The PDK used here is IHP SG13G2 with a modified .lib file: the timing, capacitance and power values were changed, while the .lef, .gds and wire RC files are unchanged. All results below are for the modified .lib, and differ from what the original PDK gives.

File: config.mk
export PLATFORM = ihp-sg13g2
export DESIGN_NAME = ao_rst_ctrl
export DESIGN_NICKNAME = d
export VERILOG_FILES = /design/src/rtl/ao_rst_ctrl.sv
export SDC_FILE = /design/constraint.sdc
export NUM_CORES = 1
export LEC_CHECK = 0
export BUFFER_PORTS_ARGS = -buffer_cell sg13g2_buf_2
export CORE_AREA = 20 20 83 86
export CTS_CLUSTER_SIZE = 6
export DETAILED_ROUTE_END_ITERATION = 16
export DIE_AREA = 0 0 103 106
export LIB_FILES = /design/modified/sg13g2_stdcell_typ_1p20V_25C.lib
export PLACE_DENSITY = 0.62
export SLEW_MARGIN = 20
export SYNTH_ARGS = -nofsm -noshare
export SYNTH_HDL_FRONTEND = slang
export SYNTH_SLANG_ARGS = --single-unit
export TNS_END_PERCENT = 30
File: constraint.sdc
create_clock -name sys_root_clk -period 2.1 [get_ports sys_root_clk]
set_input_delay 0.105 -clock sys_root_clk [delete_from_list [all_inputs] [get_ports sys_root_clk]]
set_output_delay 0.105 -clock sys_root_clk [all_outputs]
set_load 0.1 [all_outputs]
File: src/rtl/ao_rst_ctrl.sv
// Always-on reset sequencer: async-assert / sync-release, staged domain reset release,
// warm-reset handling of soft requests and a sticky reset-cause record.
module ao_rst_ctrl #(
    parameter int SYNC_STAGES = 2,
    parameter int POR_CYCLES  = 16,
    parameter int SYS_DLY     = 8,
    parameter int APB1_DLY    = 4,
    parameter int REQ_HOLD    = 32,
    parameter int CNT_W       = 8
) (
    input  logic       sys_root_clk,
    input  logic       sys_root_rst,
    input  logic       sw_rst_req,
    input  logic       wdt_rst_req,
    input  logic       lockup_rst_req,
    input  logic       cause_clr,
    output logic       power_on_rstn,
    output logic       sys_root_rstn,
    output logic       apb1_root_rstn,
    output logic [2:0] rst_cause,
    output logic       rst_busy
);

    typedef enum logic [2:0] {
        SYNC,
        POR_WAIT,
        SYS_REL,
        APB_REL,
        RUN,
        WARM_HOLD
    } state_e;

    localparam logic [CNT_W-1:0] POR_LAST  = CNT_W'(POR_CYCLES - 1);
    localparam logic [CNT_W-1:0] SYS_LAST  = CNT_W'(SYS_DLY - 1);
    localparam logic [CNT_W-1:0] APB1_LAST = CNT_W'(APB1_DLY - 1);
    localparam logic [CNT_W-1:0] HOLD_LAST = CNT_W'(REQ_HOLD - 1);

    logic [SYNC_STAGES-1:0] sync_q;
    logic                   rel;
    state_e                 state_q, state_d;
    logic [CNT_W-1:0]       cnt_q, cnt_d;
    logic [2:0]             cause_q, cause_d;
    logic [2:0]             setBits;
    logic                   anyReq;
    logic                   porRstn_q, porRstn_d;
    logic                   sysRstn_q, sysRstn_d;
    logic                   apbRstn_q, apbRstn_d;
    logic                   busy_q, busy_d;

    assign rel    = sync_q[SYNC_STAGES-1];
    assign anyReq = sw_rst_req | wdt_rst_req | lockup_rst_req;

    // Deassertion synchronizer: cleared asynchronously, fills with ones after release.
    always_ff @(posedge sys_root_clk or posedge sys_root_rst) begin
        if (sys_root_rst) begin
            sync_q <= '0;
        end else begin
            sync_q <= {sync_q[SYNC_STAGES-2:0], 1'b1};
        end
    end

    always_ff @(posedge sys_root_clk or posedge sys_root_rst) begin
        if (sys_root_rst) begin
            state_q   <= SYNC;
            cnt_q     <= '0;
            cause_q   <= 3'b000;
            porRstn_q <= 1'b0;
            sysRstn_q <= 1'b0;
            apbRstn_q <= 1'b0;
            busy_q    <= 1'b1;
        end else begin
            state_q   <= state_d;
            cnt_q     <= cnt_d;
            cause_q   <= cause_d;
            porRstn_q <= porRstn_d;
            sysRstn_q <= sysRstn_d;
            apbRstn_q <= apbRstn_d;
            busy_q    <= busy_d;
        end
    end

    // Each timed state leaves on the cycle its counter reaches the last count.
    always_comb begin
        state_d = state_q;
        cnt_d   = cnt_q + 1'b1;
        case (state_q)
            SYNC:      if (rel) state_d = POR_WAIT;
            POR_WAIT:  if (cnt_q == POR_LAST) state_d = SYS_REL;
            SYS_REL:   if (cnt_q == SYS_LAST) state_d = APB_REL;
            APB_REL:   if (cnt_q == APB1_LAST) state_d = RUN;
            RUN:       if (anyReq) state_d = WARM_HOLD;
            WARM_HOLD: if (cnt_q == HOLD_LAST) state_d = SYS_REL;
            default:   state_d = SYNC;
        endcase
        if (state_d != state_q || state_q == SYNC || state_q == RUN) begin
            cnt_d = '0;
        end
    end

    // Requests only count in RUN; a clear drops every bit not being set on the same edge.
    always_comb begin
        setBits = 3'b000;
        if (state_q == RUN) begin
            setBits = {lockup_rst_req, wdt_rst_req, sw_rst_req};
        end
        cause_d = cause_clr ? setBits : (cause_q | setBits);
    end

    // Outputs decoded from the next state so they change on the transition edge itself.
    always_comb begin
        porRstn_d = state_d inside {SYS_REL, APB_REL, RUN, WARM_HOLD};
        sysRstn_d = state_d inside {APB_REL, RUN};
        apbRstn_d = (state_d == RUN);
        busy_d    = (state_d != RUN);
    end

    assign power_on_rstn  = porRstn_q;
    assign sys_root_rstn  = sysRstn_q;
    assign apb1_root_rstn = apbRstn_q;
    assign rst_cause      = cause_q;
    assign rst_busy       = busy_q;

endmodule

File: ihp-sg13g2_excerpts/config.mk
# Some lines of ihp-sg13g2/config.mk
# A value set with ?= is a default, which the design's own settings replace.
export DONT_USE_CELLS += \
sg13g2_lgcp_1 \
sg13g2_sighold \
sg13g2_slgcp_1 \
sg13g2_dfrbp_2
export MIN_ROUTING_LAYER    ?= Metal2
export MAX_ROUTING_LAYER    ?= Metal5
File: ihp-sg13g2_excerpts/tech.lef
# Some lines of ihp-sg13g2/lef/sg13g2_tech.lef
LAYER Metal1
  TYPE ROUTING ;
  DIRECTION HORIZONTAL ;
  PITCH 0.42 ;
  WIDTH 0.16 ;
END Metal1
LAYER Metal2
  TYPE ROUTING ;
  DIRECTION VERTICAL ;
  PITCH 0.48 ;
  WIDTH 0.20 ;
END Metal2
LAYER Metal3
  TYPE ROUTING ;
  DIRECTION HORIZONTAL ;
  PITCH 0.42 ;
  WIDTH 0.20 ;
END Metal3
LAYER Metal4
  TYPE ROUTING ;
  DIRECTION VERTICAL ;
  PITCH 0.48 ;
  WIDTH 0.20 ;
END Metal4
LAYER Metal5
  TYPE ROUTING ;
  DIRECTION HORIZONTAL ;
  PITCH 0.42 ;
  WIDTH 0.20 ;
END Metal5
# Some lines of ihp-sg13g2/lef/sg13g2_stdcell.lef
SITE CoreSite
  CLASS CORE ;
  SIZE 0.48 BY 3.78 ;
END CoreSite
File: ihp-sg13g2_excerpts/setRC.tcl
# Some lines of ihp-sg13g2/setRC.tcl
# kohm/um and pF/um, for estimates until the routed wires are extracted.
set_layer_rc -layer Metal2 -resistance 2.53519E-03 -capacitance 1.69121E-04
set_layer_rc -layer Metal3 -resistance 1.54329E-03 -capacitance 1.82832E-04
set_layer_rc -layer Metal4 -resistance 6.31424E-04 -capacitance 1.66454E-04
set_layer_rc -layer Metal5 -resistance 6.84051E-04 -capacitance 8.57431E-05
set_wire_rc -signal -resistance 2.07259E-03 -capacitance 1.73072E-04
set_wire_rc -clock -resistance 2.48603E-03 -capacitance 1.44812E-04
File: ihp-sg13g2_excerpts/modified/cells.lib
/* Modified .lib (not the original IHP SG13G2 values) */
/* An excerpt, not the whole library; the values are the modified ones that the flow read. Cells:
   for some kinds of gate, the type with the most instances after synthesis of run 1. Some cells of
   the worst setup path after layout of run 1 are included. Some of that path's arcs have their
   delay table, with only the index points near the path's slews and loads. The other tables are
   samples, cut to their first index points. Other cells, attributes and tables are omitted. */
/* /design/modified/sg13g2_stdcell_typ_1p20V_25C.lib (modified) */
library (sg13g2_stdcell_typ_1p20V_25C) {
  delay_model : table_lookup;
  capacitive_load_unit (1,pf);
  leakage_power_unit : "1pW";
  time_unit : "1ns";
  voltage_unit : "1V";
  nom_voltage : 1.2;
  power_lut_template (POWER_7x7ds1) {
    variable_1 : input_transition_time;
    variable_2 : total_output_net_capacitance;
  }
  lu_table_template (TIMING_DELAY_7x7ds1) {
    variable_1 : input_net_transition;
    variable_2 : total_output_net_capacitance;
  }
  power_lut_template (passive_POWER_7x1ds1) {
    variable_1 : input_transition_time;
  }
  cell (sg13g2_a21oi_1) {
    area : 9.072;
    cell_leakage_power : 62.9624;
    pin (Y) {
      direction : "output";
      function : "!((A1*A2)+B1)";
      timing () {
        related_pin : "A2";
        timing_sense : negative_unate;
        timing_type : combinational;
        cell_fall (TIMING_DELAY_7x7ds1) {
          index_1 ("0.174, 0.3294, 0.6408");
          index_2 ("0.001, 0.0234, 0.039");
          values ( \
            "0.130782, 0.29733, 0.393339", \
            "0.168434, 0.373598, 0.480759", \
            "0.219637, 0.493097, 0.623869" \
          );
        }
      }
      internal_power () {
        related_pin : "B1";
        rise_power (POWER_7x7ds1) {
          index_1 ("0.0186, 0.0966");
          index_2 ("0.001, 0.0234, 0.039");
          values ( \
            "0.0035056, 0.00420504, 0.00414052", \
            "0.00341268, 0.00381602, 0.0038911" \
          );
        }
      }
    }
    pin (A1) {
      direction : "input";
      capacitance : 0.00295364;
      rise_capacitance : 0.0029262;
      fall_capacitance : 0.00298108;
    }
    pin (A2) {
      direction : "input";
      capacitance : 0.0029885;
      rise_capacitance : 0.0030339;
      fall_capacitance : 0.0029431;
    }
    pin (B1) {
      direction : "input";
      capacitance : 0.00282072;
      rise_capacitance : 0.00288982;
      fall_capacitance : 0.00275163;
    }
  }
  cell (sg13g2_and2_1) {
    area : 9.072;
    cell_leakage_power : 86.6943;
    pin (X) {
      direction : "output";
      function : "(A*B)";
    }
    pin (A) {
      direction : "input";
      capacitance : 0.00310192;
      rise_capacitance : 0.00310413;
      fall_capacitance : 0.0030997;
    }
    pin (B) {
      direction : "input";
      capacitance : 0.00309407;
      rise_capacitance : 0.00315919;
      fall_capacitance : 0.00302894;
    }
  }
  cell (sg13g2_and4_1) {
    area : 14.5152;
    pin (X) {
      direction : "output";
      function : "(A*B*C*D)";
      timing () {
        related_pin : "B";
        timing_sense : positive_unate;
        timing_type : combinational;
        cell_rise (TIMING_DELAY_7x7ds1) {
          index_1 ("0.0966, 0.174");
          index_2 ("0.0234, 0.039");
          values ( \
            "0.387277, 0.460433", \
            "0.427487, 0.50094" \
          );
        }
      }
    }
    pin (A) {
      direction : "input";
      capacitance : 0.00289112;
      rise_capacitance : 0.00287481;
      fall_capacitance : 0.00290743;
    }
    pin (B) {
      direction : "input";
      capacitance : 0.00304486;
      rise_capacitance : 0.00308692;
      fall_capacitance : 0.0030028;
    }
    pin (C) {
      direction : "input";
      capacitance : 0.00303925;
      rise_capacitance : 0.00309266;
      fall_capacitance : 0.00298584;
    }
    pin (D) {
      direction : "input";
      capacitance : 0.00304896;
      rise_capacitance : 0.00311389;
      fall_capacitance : 0.00298402;
    }
  }
  cell (sg13g2_buf_4) {
    area : 14.5152;
    cell_leakage_power : 168.677;
    pin (X) {
      direction : "output";
      function : "A";
      timing () {
        related_pin : "A";
        timing_sense : positive_unate;
        timing_type : combinational;
        cell_rise (TIMING_DELAY_7x7ds1) {
          index_1 ("0.0186, 0.0966, 0.174");
          index_2 ("0.001, 0.0936");
          values ( \
            "0.11338, 0.234355", \
            "0.180099, 0.302966", \
            "0.22731, 0.354134" \
          );
        }
      }
    }
    pin (A) {
      direction : "input";
      capacitance : 0.00503492;
      rise_capacitance : 0.00524851;
      fall_capacitance : 0.00482135;
    }
  }
  cell (sg13g2_dfrbpq_1) {
    area : 48.9888;
    cell_leakage_power : 433.939;
    pin (Q) {
      direction : "output";
      function : "IQ";
      timing () {
        related_pin : "CLK";
        timing_sense : non_unate;
        timing_type : rising_edge;
        cell_rise (TIMING_DELAY_7x7ds1) {
          index_1 ("0.0186, 0.0966");
          index_2 ("0.001, 0.0234, 0.039");
          values ( \
            "0.134428, 0.190538, 0.22779", \
            "0.166739, 0.223344, 0.260695" \
          );
        }
      }
    }
    pin (CLK) {
      direction : "input";
      capacitance : 0.0026312;
      rise_capacitance : 0.00282088;
      fall_capacitance : 0.00240989;
      internal_power () {
        rise_power (passive_POWER_7x1ds1) {
          index_1 ("0.0186, 0.0966");
          values ( \
            "0.0181168, 0.0174832" \
          );
        }
      }
    }
    pin (D) {
      direction : "input";
      capacitance : 0.00134864;
      rise_capacitance : 0.00133905;
      fall_capacitance : 0.00135823;
    }
    pin (RESET_B) {
      direction : "input";
      capacitance : 0.00483233;
      rise_capacitance : 0.00484176;
      fall_capacitance : 0.00482446;
    }
    ff (IQ,IQN) {
      clear : "RESET_B'";
      clocked_on : "CLK";
      next_state : "D";
    }
  }
  cell (sg13g2_inv_1) {
    area : 5.4432;
    cell_leakage_power : 53.5527;
    pin (Y) {
      direction : "output";
      function : "!(A)";
      timing () {
        related_pin : "A";
        timing_sense : negative_unate;
        timing_type : combinational;
        cell_rise (TIMING_DELAY_7x7ds1) {
          index_1 ("0.0186, 0.0966, 0.174");
          index_2 ("0.001, 0.0234, 0.039");
          values ( \
            "0.0318753, 0.13159, 0.198612", \
            "0.0617418, 0.197437, 0.26713", \
            "0.0766619, 0.249597, 0.327417" \
          );
        }
      }
    }
    pin (A) {
      direction : "input";
      capacitance : 0.00298215;
      rise_capacitance : 0.00303597;
      fall_capacitance : 0.00292834;
    }
  }
  cell (sg13g2_mux2_1) {
    area : 18.144;
    cell_leakage_power : 199.535;
    pin (X) {
      direction : "output";
      function : "(!S*A0)+(S*A1)";
      timing () {
        related_pin : "A0";
        timing_sense : positive_unate;
        timing_type : combinational;
        cell_rise (TIMING_DELAY_7x7ds1) {
          index_1 ("0.0186, 0.0966");
          index_2 ("0.001, 0.0234");
          values ( \
            "0.125198, 0.23711", \
            "0.181476, 0.293915" \
          );
        }
      }
    }
    pin (A0) {
      direction : "input";
      capacitance : 0.00266933;
      rise_capacitance : 0.00271009;
      fall_capacitance : 0.00262856;
    }
    pin (A1) {
      direction : "input";
      capacitance : 0.00276923;
      rise_capacitance : 0.00280982;
      fall_capacitance : 0.00272863;
    }
    pin (S) {
      direction : "input";
      capacitance : 0.0048483;
      rise_capacitance : 0.00489273;
      fall_capacitance : 0.00480387;
    }
  }
  cell (sg13g2_nand2_1) {
    area : 7.2576;
    cell_leakage_power : 66.6214;
    pin (Y) {
      direction : "output";
      function : "!(A*B)";
    }
    pin (A) {
      direction : "input";
      capacitance : 0.0040403;
      rise_capacitance : 0.0040987;
      fall_capacitance : 0.00398191;
    }
    pin (B) {
      direction : "input";
      capacitance : 0.00416937;
      rise_capacitance : 0.00433444;
      fall_capacitance : 0.00400428;
    }
  }
  cell (sg13g2_nand2_2) {
    area : 10.8864;
    pin (Y) {
      direction : "output";
      function : "!(A*B)";
      timing () {
        related_pin : "B";
        timing_sense : negative_unate;
        timing_type : combinational;
        cell_rise (TIMING_DELAY_7x7ds1) {
          index_1 ("0.174, 0.3294");
          index_2 ("0.001, 0.0468");
          values ( \
            "0.0832312, 0.228543", \
            "0.105618, 0.302342" \
          );
        }
      }
    }
    pin (A) {
      direction : "input";
      capacitance : 0.00782827;
      rise_capacitance : 0.00795791;
      fall_capacitance : 0.00769864;
    }
    pin (B) {
      direction : "input";
      capacitance : 0.00799838;
      rise_capacitance : 0.00833323;
      fall_capacitance : 0.00766353;
    }
  }
  cell (sg13g2_nand3_1) {
    area : 9.072;
    pin (Y) {
      direction : "output";
      function : "!(A*B*C)";
      timing () {
        related_pin : "B";
        timing_sense : negative_unate;
        timing_type : combinational;
        cell_fall (TIMING_DELAY_7x7ds1) {
          index_1 ("0.174, 0.3294");
          index_2 ("0.001, 0.0234");
          values ( \
            "0.131154, 0.346271", \
            "0.162577, 0.419597" \
          );
        }
      }
    }
    pin (A) {
      direction : "input";
      capacitance : 0.00403168;
      rise_capacitance : 0.00408204;
      fall_capacitance : 0.00398132;
    }
    pin (B) {
      direction : "input";
      capacitance : 0.00421329;
      rise_capacitance : 0.00436087;
      fall_capacitance : 0.0040657;
    }
    pin (C) {
      direction : "input";
      capacitance : 0.00417084;
      rise_capacitance : 0.00434035;
      fall_capacitance : 0.00400133;
    }
  }
  cell (sg13g2_nor2_1) {
    area : 7.2576;
    cell_leakage_power : 41.4618;
    pin (Y) {
      direction : "output";
      function : "!(A+B)";
      timing () {
        related_pin : "A";
        timing_sense : negative_unate;
        timing_type : combinational;
        cell_rise (TIMING_DELAY_7x7ds1) {
          index_1 ("0.0186, 0.0966");
          index_2 ("0.001, 0.0234");
          values ( \
            "0.0423674, 0.174646", \
            "0.0662667, 0.20608" \
          );
        }
      }
    }
    pin (A) {
      direction : "input";
      capacitance : 0.00316231;
      rise_capacitance : 0.00313267;
      fall_capacitance : 0.00319195;
    }
    pin (B) {
      direction : "input";
      capacitance : 0.00303582;
      rise_capacitance : 0.00311248;
      fall_capacitance : 0.00295915;
    }
  }
  cell (sg13g2_o21ai_1) {
    area : 9.072;
    cell_leakage_power : 108.91;
    pin (Y) {
      direction : "output";
      function : "!((A1+A2)*B1)";
      timing () {
        related_pin : "A1";
        timing_sense : negative_unate;
        timing_type : combinational;
        cell_rise (TIMING_DELAY_7x7ds1) {
          index_1 ("0.0186, 0.0966, 0.174");
          index_2 ("0.001, 0.0234, 0.039");
          values ( \
            "0.070852, 0.237045, 0.350843", \
            "0.101069, 0.271394, 0.385492", \
            "0.120717, 0.300791, 0.415307" \
          );
        }
      }
    }
    pin (A1) {
      direction : "input";
      capacitance : 0.00343898;
      rise_capacitance : 0.00353346;
      fall_capacitance : 0.0033445;
    }
    pin (A2) {
      direction : "input";
      capacitance : 0.00340741;
      rise_capacitance : 0.00359809;
      fall_capacitance : 0.00321673;
    }
    pin (B1) {
      direction : "input";
      capacitance : 0.00327382;
      rise_capacitance : 0.00336561;
      fall_capacitance : 0.00318203;
    }
  }
  cell (sg13g2_or4_1) {
    area : 14.5152;
    cell_leakage_power : 110.457;
    pin (X) {
      direction : "output";
      function : "(A+B+C+D)";
      timing () {
        related_pin : "A";
        timing_sense : positive_unate;
        timing_type : combinational;
        cell_rise (TIMING_DELAY_7x7ds1) {
          index_1 ("0.0186, 0.0966, 0.174");
          index_2 ("0.001, 0.0234");
          values ( \
            "0.0574175, 0.116612", \
            "0.0940355, 0.1531", \
            "0.119339, 0.179454" \
          );
        }
      }
    }
    pin (A) {
      direction : "input";
      capacitance : 0.00339008;
      rise_capacitance : 0.00340734;
      fall_capacitance : 0.00337283;
    }
    pin (B) {
      direction : "input";
      capacitance : 0.00327127;
      rise_capacitance : 0.00331725;
      fall_capacitance : 0.0032253;
    }
    pin (C) {
      direction : "input";
      capacitance : 0.00322835;
      rise_capacitance : 0.00329513;
      fall_capacitance : 0.00316158;
    }
    pin (D) {
      direction : "input";
      capacitance : 0.0031208;
      rise_capacitance : 0.00325741;
      fall_capacitance : 0.00298419;
    }
  }
  cell (sg13g2_tiehi) {
    area : 7.2576;
    cell_leakage_power : 50.5175;
    pin (L_HI) {
      direction : "output";
      function : "1";
    }
  }
  cell (sg13g2_xnor2_1) {
    area : 14.5152;
    cell_leakage_power : 163.604;
    pin (Y) {
      direction : "output";
      function : "!(A^B)";
      timing () {
        related_pin : "A";
        timing_sense : non_unate;
        timing_type : combinational;
        cell_rise (TIMING_DELAY_7x7ds1) {
          index_1 ("0.0186, 0.0966");
          index_2 ("0.001, 0.0234");
          values ( \
            "0.083226, 0.285215", \
            "0.125365, 0.334432" \
          );
        }
      }
      internal_power () {
        related_pin : "B";
        rise_power (POWER_7x7ds1) {
          index_1 ("0.0186, 0.0966, 0.174");
          index_2 ("0.001, 0.0234");
          values ( \
            "0.0136025, 0.0135459", \
            "0.0130259, 0.0132955", \
            "0.0130354, 0.0133193" \
          );
        }
      }
    }
    pin (A) {
      direction : "input";
      capacitance : 0.00562179;
      rise_capacitance : 0.00565498;
      fall_capacitance : 0.0055886;
    }
    pin (B) {
      direction : "input";
      capacitance : 0.00508831;
      rise_capacitance : 0.00510961;
      fall_capacitance : 0.00506701;
    }
  }
}
# results with the modified .lib
# == Word level (Yosys, flattened, before mapping) ==
# Index checks and enable logic that the tools add are counted.
# classes
n_eq_ne,15
n_reduce_logical,5
mul,0
add_sub_neg,1
shift,0
div_mod_pow,0
n_lt_le_gt_ge,0
n_bitwise,3
n_mux,10
# ops
op,count
two-way mux 3 bit,8
one-hot mux 3 bit (6 select lines),1
"== test 3 x 2 -> 1 bit, second input constant",4
"== test 3 bit, second input constant",4
"adder 8 x 1 -> 8 bit, second input constant",1
"== test 8 x 2 -> 1 bit, second input constant",1
"== test 8 x 3 -> 1 bit, second input constant",1
"== test 8 x 4 -> 1 bit, second input constant",1
"== test 8 x 5 -> 1 bit, second input constant",1
two-way mux 8 bit,1
nonzero test 4 bit,1
"== test 3 x 1 -> 1 bit, second input constant",1
zero test 3 bit,1
!= test 3 bit,1
"!= test 3 bit, second input constant",1
OR 3 bit,1
logical OR 1 bit,2
OR 1 bit,2
nonzero test 2 bit,1
# totals
ff_bits,20
rom_bits,0
mem_count,0
inputBits,6
mem_bits_rw,0
out_inout_bits,7
wordCells,42
latchBits,0

# == Depth between registers and ports, before layout ==
# Gate-level depths: netlist of run 1.
# depth
ltp_word,8
depth_mapped,5
depth_no_buf,4

# == Least setup slack after synthesis of run 1 ==
# Ideal clock, no wire load.
# synth_timing
path_kind,register to register
startpoint,reg cnt_q[0]
endpoint,"reg apbRstn_q, in the netlist apb1_root_rstn"
path_buffers,1
arrival_ns,1.190
slack_ns,0.770
synth_period_minus_slack_ns,1.330
stages_incl_launch_ff,5
setup_time_ns,0.140
required_ns,1.960
cell_sequence,dfrbpq_1 -> and4_1 -> buf_4 -> nand3_1 -> a221oi_1
# synth_via
elab_chain_cells,4
word_cells_on_any_way,10
classes_between,eq/ne (5); mux (5)
# synth_rtl
item,line_no,source
"start, declared",41,"logic [CNT_W-1:0] cnt_q, cnt_d;"
"start signal, assigned",73,cnt_q <= cnt_d;
"== test 8 x 5 -> 1 bit, or another cell as far along",92,WARM_HOLD: if (cnt_q == HOLD_LAST) state_d = SYS_REL;
two-way mux 3 bit (on tied branches),n/a,
one-hot mux 3 bit (6 select lines) (*),86,case (state_q)
== test 3 bit (*),113,apbRstn_d = (state_d == RUN);
net apbRstn_d,47,"logic apbRstn_q, apbRstn_d;"
"end signal, assigned",77,apbRstn_q <= apbRstn_d;
"end, declared",47,
# The timed path passes the listed nets; every way through them passes the cells marked *.

# == Worst setup path after layout of run 1 ==
# layout_timing
startpoint,reg cnt_q[0]
endpoint,reg cnt_q[4]
# layout_via
elab_chain_cells,7
word_cells_on_any_way,14
classes_between,add/sub (1); eq/ne (5); mux (6); reduce/logical (2)
# layout_rtl
item,line_no,source
"== test 8 x 5 -> 1 bit, or another cell as far along",92,
two-way mux 3 bit (on tied branches),n/a,
one-hot mux 3 bit (6 select lines),86,
!= test 3 bit,95,if (state_d != state_q || state_q == SYNC || state_q == RUN) begin
logical OR 1 bit (2 in a row),95,
two-way mux 8 bit (*),95,
net cnt_d[4],41,
# Marks and branches as above.

# == The excerpt's cells in the synthesized netlist of run 1 ==
# synth_cells_by_type
lib_cell,count,total_area_um2
dfrbpq_1,20,979.8
inv_1,11,59.9
a21oi_1,9,81.6
o21ai_1,6,54.4
nand2_1,6,43.5
nor2_1,6,43.5
xnor2_1,5,72.6
and2_1,3,27.2
nand3_1,3,27.2
mux2_1,1,18.1
and4_1,1,14.5
buf_4,1,14.5
or4_1,1,14.5
nand2_2,1,10.9
tiehi,1,7.3
other types (9),20,235.7
all cells,95,1705.4

# == Cell delays on the worst setup path of the routed design of run 1 ==
# Loads are pin plus wire capacitance. Wire resistance can move a delay away from a plain table lookup.
# layout_launch
path_kind,register to register
launch_clk_at_ns,0.3450
# layout_arcs
lib_cell,arc,edge_in_out,wire_delay_in_ns,input_slew_ns,fanout,load_pF,cell_delay_ns
dfrbpq_1,CLK->Q,rise->rise,0.0000,0.0901,7,0.0339,0.2456
and4_1,B->X,rise->rise,0.0002,0.1228,6,0.0345,0.4526
nand3_1,B->Y,rise->fall,0.0006,0.2511,4,0.0221,0.3689
nand2_2,B->Y,fall->rise,0.0004,0.3097,8,0.0399,0.2637
a21oi_1,A2->Y,rise->fall,0.0006,0.2131,1,0.0023,0.1505
# layout_path_end
arrival_ns,1.8280
required_ns,2.3193
slack_ns,0.4912

# results with the modified .lib
==> results of run 1 <==
registers in the layout (all words and copies together) (netlist names):
name,cells
sys_root_rstn,1
power_on_rstn,1
rst_busy,1
apb1_root_rstn,1
rst_cause,3
cnt_q,8
state_q,3
sync_q,2
worst min path at each step:
stage / from / end / depth (start not counted)
global route: wdt_rst_req / rst_cause[1] / 3
CTS: lockup_rst_req / rst_cause[2] / 3
global placement: sync_q[0] / sync_q[1] / 0
detailed placement: sync_q[0] / sync_q[1] / 0
floorplan: sync_q[0] / sync_q[1] / 0
finish: lockup_rst_req / rst_cause[2] / 3
worst max-delay path, delay by kind of cell (launching register included):
family	cells	cell delay [ps]
AO/OA/AOI/OAI	1	150
flip-flops	1	250
AND/OR/NAND/NOR	3	1080
area by class of cell:
class / count / area share, %
sequential: 20 / 52.9
multi-input combinational: 61 / 34.4
timing repair buffer: 14 / 6.66
inverter: 11 / 3.23
clock buffer: 5 / 2.45
tie: 1 / 0.392
metal layers:
layer | GRT usage, % | up-vias
Metal5 | 0 | -
Metal4 | 0 | 0
Metal3 | 5.60 | 2
Metal2 | 8.69 | 317
Metal1 | - | 371
kinds of logic (layout without fill, tap and decap cells):
| logic type | Yosys count | after routing | share of synthesized area [%] |
|---|---|---|---|
| AOI/OAI and AO/OA | 21 | 21 | 12.1 |
| other | 1 | 1 | 0.426 |
| buffers and inverters | 13 | 30 | 4.79 |
| DFF | 20 | 20 | 57.5 |
| xor gates and xnor gates | 9 | 9 | 7.66 |
| muxes | 1 | 1 | 1.06 |
| and+or+nand+nor | 30 | 30 | 16.5 |
Yosys cell counts:
library cell	n	area [um2]
inv_1	11	59.9
nor2b_1	3	27.2
dfrbpq_1	20	980
a221oi_1	1	14.5
a21oi_1	9	81.6
and4_1	1	14.5
nand2_2	1	10.9
xnor2_1	5	72.6
and2_1	3	27.2
nand2_1	6	43.5
buf_4	1	14.5
nand4_1	4	43.5
nand3_1	3	27.2
mux2_1	1	18.1
o21ai_1	6	54.4
buf_1	1	7.26
a21o_1	1	12.7
or3_1	1	12.7
xor2_1	4	58.1
a22oi_1	4	43.4
nor2_1	6	43.5
or4_1	1	14.5
nor3_2	1	16.3
tiehi	1	7.26
where the power goes:
group	switching, mW	internal [mW]
logic	0.228	0.142
registers	0.0765	1.06
clock network	0.0728	0.0527
total	0.378	1.25
stage by stage:
step	util [%]	setup slack (ps)	hold slack (ps)
2_1_floorplan	-	770	157
3_3_place_gp	47.9	579	158
3_5_place_dp	47.9	524	159
4_1_cts	49.1	497	30.8
5_1_grt	49.1	358	32.7
6_report	49.1	491	37.9
==> impl_metrics.env, run 1 <==
export IMPL_status="finished clean"
export IMPL_routed_wl_um=2470
export IMPL_ys_types=24
export IMPL_antenna_found_initial=0
export IMPL_start_util_pct=45.2
export IMPL_htreeDepth=2
export IMPL_wl_metal3_um=1070
export IMPL_route_metal4_wl_um=17
export IMPL_finalCriticalPeriod_ps=1610
export IMPL_reg2reg_to="cnt_q[4]"
export IMPL_grt_pass1_vias=692
export IMPL_skew_ps=10.6
export IMPL_fp_dieW_um=103
export IMPL_finish_net_count=120
export IMPL_critPathMaxStageDelay_ps=450
export IMPL_avgSynthCellArea_um2=18.0
export IMPL_via_per_inst=6.16
export IMPL_ys_seq_elements=20
export IMPL_final_antenna_net_count=0
export IMPL_grt_usage_pct=3.46
export IMPL_seq_area_um2=980
export IMPL_core_um2=3770
export IMPL_hp_class="in2reg"
export IMPL_row_count=16
export IMPL_netlist_instances=95
export IMPL_cpMaxStageDelayCell="and4_1"
export IMPL_grt_pass1_wl_um=3990
export IMPL_ff2ff_setup_slack_ps=490
export IMPL_die_y_um=106
export IMPL_startpoint="cnt_q[0]"
export IMPL_p_leak_nw=108
export IMPL_vias=690
export IMPL_clk_pin_slew_ps=90
export IMPL_io_buffers=12
export IMPL_hold_viol=0
export IMPL_clock_sinks=20
export IMPL_cts_buffers=5
export IMPL_grt_overflow=0
export IMPL_metal2_length_um=1380
export IMPL_drv_fanout=0
export IMPL_crit_type="reg2reg"
export IMPL_dp_cells=107
export IMPL_nFillCells=222
export IMPL_total_power_mw=1.63
export IMPL_layoutNonFillerInstCount=112
export IMPL_syn_nets=101
export IMPL_cp_endpoint="cnt_q[4]"
export IMPL_design_area_um2=1850
export IMPL_cp_start_kind="register"
export IMPL_cts_repair_resized=0
export IMPL_peakVddDrop_mv=9.05
export IMPL_synth_seq_area_share_pct=57.5
export IMPL_cts_hold_buffers=0
export IMPL_drv_slew=0
export IMPL_wl_per_cell_um=22.0
export IMPL_drive_gt1_share_pct=17.0
export IMPL_multi_input_area_um2=637
export IMPL_post_cts_setup_buffer_count=0
export IMPL_fin_setup_tns_ps=0
export IMPL_drv_cap=0
export IMPL_io_pins=13
export IMPL_cts_root_buf="buf_2"
export IMPL_critPathMaxFanout=8
export IMPL_p_per_area_nw_per_um2=879
export IMPL_r2r_cells=4
export IMPL_route_detailed_drc=0
export IMPL_dieArea_um2=10900
export IMPL_rr_startpoint="cnt_q[0]"
export IMPL_drtPass1Iterations=4
export IMPL_mostFrequentLayoutCell="dfrbpq_1"
export IMPL_fin_crit_sh_pct=76.6
export IMPL_drt_iter0_drc=55
export IMPL_final_cell_mix="dfrbpq_1, buf_2, inv_1"
export IMPL_syn_area_um2=1710
export IMPL_grt_max_degree=9
export IMPL_cp_end_kind="register"
export IMPL_tightest_slew_ps=436
export IMPL_clk_latency_ps=350
export IMPL_tap_cells=0
export IMPL_fmax_ghz=0.622
export IMPL_dp_hpwl_um=1920
export IMPL_cp_required_ps=2320
export IMPL_finalSetupViolations=0
export IMPL_cts_buffer_depth=2
export IMPL_worstPathArrival_ps=1830
export IMPL_worstPathCellList="and4_1 > nand3_1 > nand2_2 > a21oi_1"
export IMPL_gp_congestion=0.464
export IMPL_grt_setup_unrepaired="no"
export IMPL_slew_headroom_pct=82.6
export IMPL_cts_tree="built"
export IMPL_syn2layout_area_growth_pct=8.62
export IMPL_ys_warn_count=1
export IMPL_num_antenna_cells=0
export IMPL_maxUsedRoutingLayer="Metal4"
export IMPL_placed_area_um2=1810
Power figures use the tool's default switching activity.
==> inputs of run 2 (changes only) <==
==> constraint.sdc (replaced) <==
create_clock -name sys_root_clk -period 1.5 [get_ports sys_root_clk]
set_input_delay 0.075 -clock sys_root_clk [delete_from_list [all_inputs] [get_ports sys_root_clk]]
set_output_delay 0.075 -clock sys_root_clk [all_outputs]
set_load 0.1 [all_outputs]
# results with the modified .lib
==> impl_metrics.env, run 2 (same netlist as run 1, synthesis figures left out) <==
export IMPL_status="finished clean"
export IMPL_drive_gt1_share_pct=25.0
export IMPL_grt_setup_unrepaired="yes"
export IMPL_setup_slack_ps=53.9
export IMPL_io_pins=13
export IMPL_final_cell_mix="buf_2, dfrbpq_1, inv_1"
export IMPL_final_antenna_net_count=0
export IMPL_vias=727
export IMPL_drv_slew=0
export IMPL_pre_cts_slack_ps=-8.32
export IMPL_finalSetupViolations=0
export IMPL_regMostFlops="cnt_q"
export IMPL_grt_pass1_vias=764
export IMPL_syn2layout_area_growth_pct=15.6
export IMPL_peakVddDrop_mv=7.77
export IMPL_die_y_um=106
export IMPL_finalCriticalPeriod_ps=1450
export IMPL_drtPass1Iterations=4
export IMPL_ff2ff_setup_slack_ps=50
export IMPL_drv_fanout=0
export IMPL_tap_cells=0
export IMPL_htreeDepth=2
export IMPL_slew_headroom_pct=85.6
export IMPL_grt_max_degree=9
export IMPL_dp_cells=109
export IMPL_clk_pin_slew_ps=100
export IMPL_hold_worst_slack_ps=15.0
export IMPL_final_core_util_pct=52.3
export IMPL_cts_tree="built"
export IMPL_grt_usage_pct=3.89
export IMPL_fmax_ghz=0.691
export IMPL_worstPathCellList="and4_2 > nand3_1 > buf_2 > a221oi_1"
export IMPL_crit_type="reg2reg"
export IMPL_nFillCells=208
export IMPL_antenna_found_initial=0
export IMPL_num_antenna_cells=0
export IMPL_critPathMaxFanout=6
export IMPL_mostFrequentLayoutCell="buf_2"
export IMPL_cpMaxStageDelayCell="and4_2"
export IMPL_routed_wl_um=2670
export IMPL_skew_ps=16.5
export IMPL_core_um2=3770
export IMPL_critPathMaxStageDelay_ps=370
export IMPL_cts_buffers=5
export IMPL_cp_end_kind="register"
export IMPL_p_per_area_nw_per_um2=1190
export IMPL_largest_reg_flops=8
export IMPL_via_per_inst=6.06
export IMPL_hp_class="in2reg"
export IMPL_grt_pass1_wl_um=4510
export IMPL_layoutNonFillerInstCount=120
export IMPL_drt_iter0_drc=75
export IMPL_placed_area_um2=1820
export IMPL_finish_net_count=128
export IMPL_row_count=16
export IMPL_dieArea_um2=10900
export IMPL_dp_hpwl_um=1950
export IMPL_tightest_slew_ps=361
export IMPL_start_util_pct=45.2
export IMPL_design_area_um2=1970
export IMPL_clk_latency_ps=360
export IMPL_total_power_mw=2.34
export IMPL_cts_buffer_depth=2
export IMPL_cp_required_ps=1700
export IMPL_grt_overflow=0
export IMPL_p_leak_nw=104
export IMPL_cts_root_buf="buf_2"
export IMPL_cp_start_kind="register"
export IMPL_worstPathArrival_ps=1650
export IMPL_fin_crit_sh_pct=96.4
export IMPL_drv_cap=0
export IMPL_clock_sinks=20
export IMPL_fp_dieW_um=103
export IMPL_io_buffers=12
export IMPL_wl_per_cell_um=22.3
export IMPL_gp_congestion=0.463
export IMPL_fin_setup_tns_ps=0
export IMPL_hold_viol=0
export IMPL_route_detailed_drc=0
## run 2: path summary, 6_finish.rpt
kind                                 from  cells after the start            to
setup / recovery                 cnt_q[1]                      4      rst_busy
hold / removal             lockup_rst_req                      3  rst_cause[2]
setup reg to reg                 cnt_q[1]                      4      rst_busy
hold reg to reg                 sync_q[0]                      0     sync_q[1]
max in group asynchronous    sys_root_rst                      3      cnt_q[3]
min in group asynchronous    sys_root_rst                      2     sync_q[0]
## run 2: layer usage
metal / vias to the layer above / wire [um] / global-route usage [%]
Metal4: 0 / 57 / 0
Metal2: 327 / 1510 / 11.0
Metal5: - / 0 / 0
Metal1: 386 / - / -
Metal3: 14 / 1100 / 5.43
## run 2: power breakdown
part	switching, mW	internal (mW)
clock network	0.106	0.0738
logic	0.344	0.220
registers	0.107	1.49
## run 2: final cells by class
type / count / area, um2 / area share (%)
sequential: 20 / 985 / 50.0
inverter: 11 / 59.9 / 3.04
multi-input combinational: 61 / 666 / 33.8
clock buffer: 5 / 45.4 / 2.30
timing repair buffer: 22 / 209 / 10.6
tie: 1 / 7.26 / 0.368
## run 2: what timing repair did
item                                    CTS  global route
resized for setup                         1             9
pin swaps                                 1             4
setup buffers                             1             4
endpoints found under the setup margin    8            10
hold endpoints to repair                  1             0
cloned                                    0             0
hold buffers                              1             0
## run 2: critical path: cells and delay by family, from the launching register on
family          cells  cell delay, ps
compound gates      1             240
buf+inv             1             230
flops               1             220
simple gates        2             600
==> inputs of run 3 (changes only) <==
--- a/config.mk
+++ b/config.mk
@@ -11,7 +11,7 @@
 export DETAILED_ROUTE_END_ITERATION = 16
 export DIE_AREA = 0 0 103 106
 export LIB_FILES = /design/modified/sg13g2_stdcell_typ_1p20V_25C.lib
-export PLACE_DENSITY = 0.62
+export PLACE_DENSITY = 0.66
 export SLEW_MARGIN = 20
 export SYNTH_ARGS = -nofsm -noshare
 export SYNTH_HDL_FRONTEND = slang
# results with the modified .lib
==> impl_metrics.env, run 3 (same netlist as run 1, synthesis figures left out) <==
export IMPL_status="finished clean"
export IMPL_worstPathCellList="and4_2 > nand3_1 > nand2_2 > a21oi_2"
export IMPL_finish_net_count=129
export IMPL_p_per_area_nw_per_um2=1180
export IMPL_worst_path_buf_inv=0
export IMPL_skew_ps=7.79
export IMPL_grt_pass1_vias=709
export IMPL_dieArea_um2=10900
export IMPL_die_y_um=106
export IMPL_fp_dieW_um=103
export IMPL_drv_cap=0
export IMPL_cpMaxStageDelayCell="and4_2"
export IMPL_drt_iter0_drc=85
export IMPL_syn2layout_area_growth_pct=16.2
export IMPL_rr_startpoint="cnt_q[2]"
export IMPL_routed_wl_um=2840
export IMPL_clk_pin_slew_ps=90
export IMPL_dp_hpwl_um=1980
export IMPL_antenna_found_initial=0
export IMPL_fin_crit_sh_pct=95.6
export IMPL_drive_gt1_share_pct=20.7
export IMPL_drv_fanout=0
export IMPL_p_leak_nw=102
export IMPL_grt_overflow=0
export IMPL_num_antenna_cells=0
export IMPL_slew_headroom_pct=86.0
export IMPL_hold_viol=0
export IMPL_grt_setup_unrepaired="yes"
export IMPL_tightest_slew_ps=350
export IMPL_hp_class="in2async"
export IMPL_ff2ff_setup_slack_ps=70
export IMPL_fmax_ghz=0.697
export IMPL_io_buffers=12
export IMPL_gp_congestion=0.472
export IMPL_route_detailed_drc=0
export IMPL_wl_per_cell_um=23.5
export IMPL_reg2reg_to="cnt_q[6]"
export IMPL_grt_pass1_wl_um=4260
export IMPL_regMostFlops="cnt_q"
export IMPL_r2r_cells=4
export IMPL_vias=729
export IMPL_critPathMaxStageDelay_ps=380
export IMPL_crit_type="reg2reg"
export IMPL_row_count=16
export IMPL_start_util_pct=45.2
export IMPL_htreeDepth=2
export IMPL_drtPass1Iterations=4
export IMPL_cts_tree="built"
export IMPL_io_pins=13
export IMPL_clk_latency_ps=350
export IMPL_peakVddDrop_mv=6.76
export IMPL_largest_reg_flops=8
export IMPL_cp_required_ps=1740
export IMPL_cp_end_kind="register"
export IMPL_cts_buffers=5
export IMPL_core_um2=3770
export IMPL_finalCriticalPeriod_ps=1430
export IMPL_mostFrequentLayoutCell="dfrbpq_1"
export IMPL_critPathTopFamily="simple AND/OR/NAND/NOR gates"
export IMPL_final_core_util_pct=52.5
export IMPL_drv_slew=0
export IMPL_grt_usage_pct=3.65
export IMPL_critPathMaxFanout=8
export IMPL_cp_start_kind="register"
export IMPL_worstPathArrival_ps=1670
export IMPL_cts_root_buf="buf_2"
export IMPL_finalSetupViolations=0
export IMPL_placed_area_um2=1830
export IMPL_clock_sinks=20
export IMPL_final_antenna_net_count=0
export IMPL_cts_buffer_depth=2
export IMPL_final_cell_mix="dfrbpq_1, buf_2, inv_1"
export IMPL_via_per_inst=6.02
export IMPL_design_area_um2=1980
export IMPL_grt_max_degree=9
export IMPL_tap_cells=0
## run 3: cell types whose count changed in the layout (fill, tap and decap cells not counted)
| cell | delta |
|---|---|
| a21oi_2 | -2 |
| dfrbpq_1 | +3 |
| buf_1 | -1 |
| a21oi_1 | +2 |
| dlygate4sd3_1 | +2 |
| dfrbpq_2 | -3 |
## run 3: worst reg2reg max path, stage delays in order, from the launching register on
cell      delay, ps
dfrbpq_1        220
and4_2          380
nand3_1         300
nand2_2         290
a21oi_2         150
## run 3: worst max-delay path by stage
stage,start,end,depth (start not counted)
floorplan,cnt_q[0],apb1_root_rstn,4
global placement,cnt_q[0],cnt_q[7],4
detailed placement,cnt_q[0],cnt_q[6],4
CTS,cnt_q[0],cnt_q[6],4
global route,cnt_q[2],cnt_q[2],4
finish,cnt_q[2],cnt_q[6],4
## run 3: cell type report
| type | count | area [um2] |
|---|---|---|
| fill | 222 | 1790 |
| sequential | 20 | 980 |
| multi-input combinational | 61 | 655 |
| timing repair buffer | 23 | 234 |
| inverter | 11 | 59.9 |
| clock buffer | 5 | 45.4 |
| tie | 1 | 7.26 |
## run 3: metrics by stage
stage               setup TNS (ps)  instances  hold slack (ps)  worst slack [ps]  power, mW
floorplan                        0         95              157               170       2.03
global placement                 0        110              159              76.3       2.14
detailed placement               0        110              160              17.9       2.16
CTS                              0        116           0.0922              5.72       2.31
global route                  -132        121              118             -31.1       2.41
finish                           0        121              138              66.3       2.33
## run 3: where the power goes
part	switching [mW]	internal, mW
logic	0.351	0.219
clock network	0.105	0.0738
registers	0.103	1.48
total	0.559	1.77
## run 3: per-layer routing
layer | routed length, um | track usage, % | vias up | part of all wire [%]
Metal1 | - | - | 389 | -
Metal2 | 1550 | 8.87 | 323 | 54
Metal3 | 1170 | 6.12 | 17 | 41
Metal4 | 121 | 0 | 0 | 4.3
Metal5 | 0 | 0 | - | 0
## run 3: repair_timing
action / CTS / global route
setup endpoints to repair: 1 / 10
endpoints found under the hold margin: 1 / 2
resized for setup: 0 / 4
setup buffers: 0 / 3
pin swaps: 1 / 5
hold buffers: 1 / 2
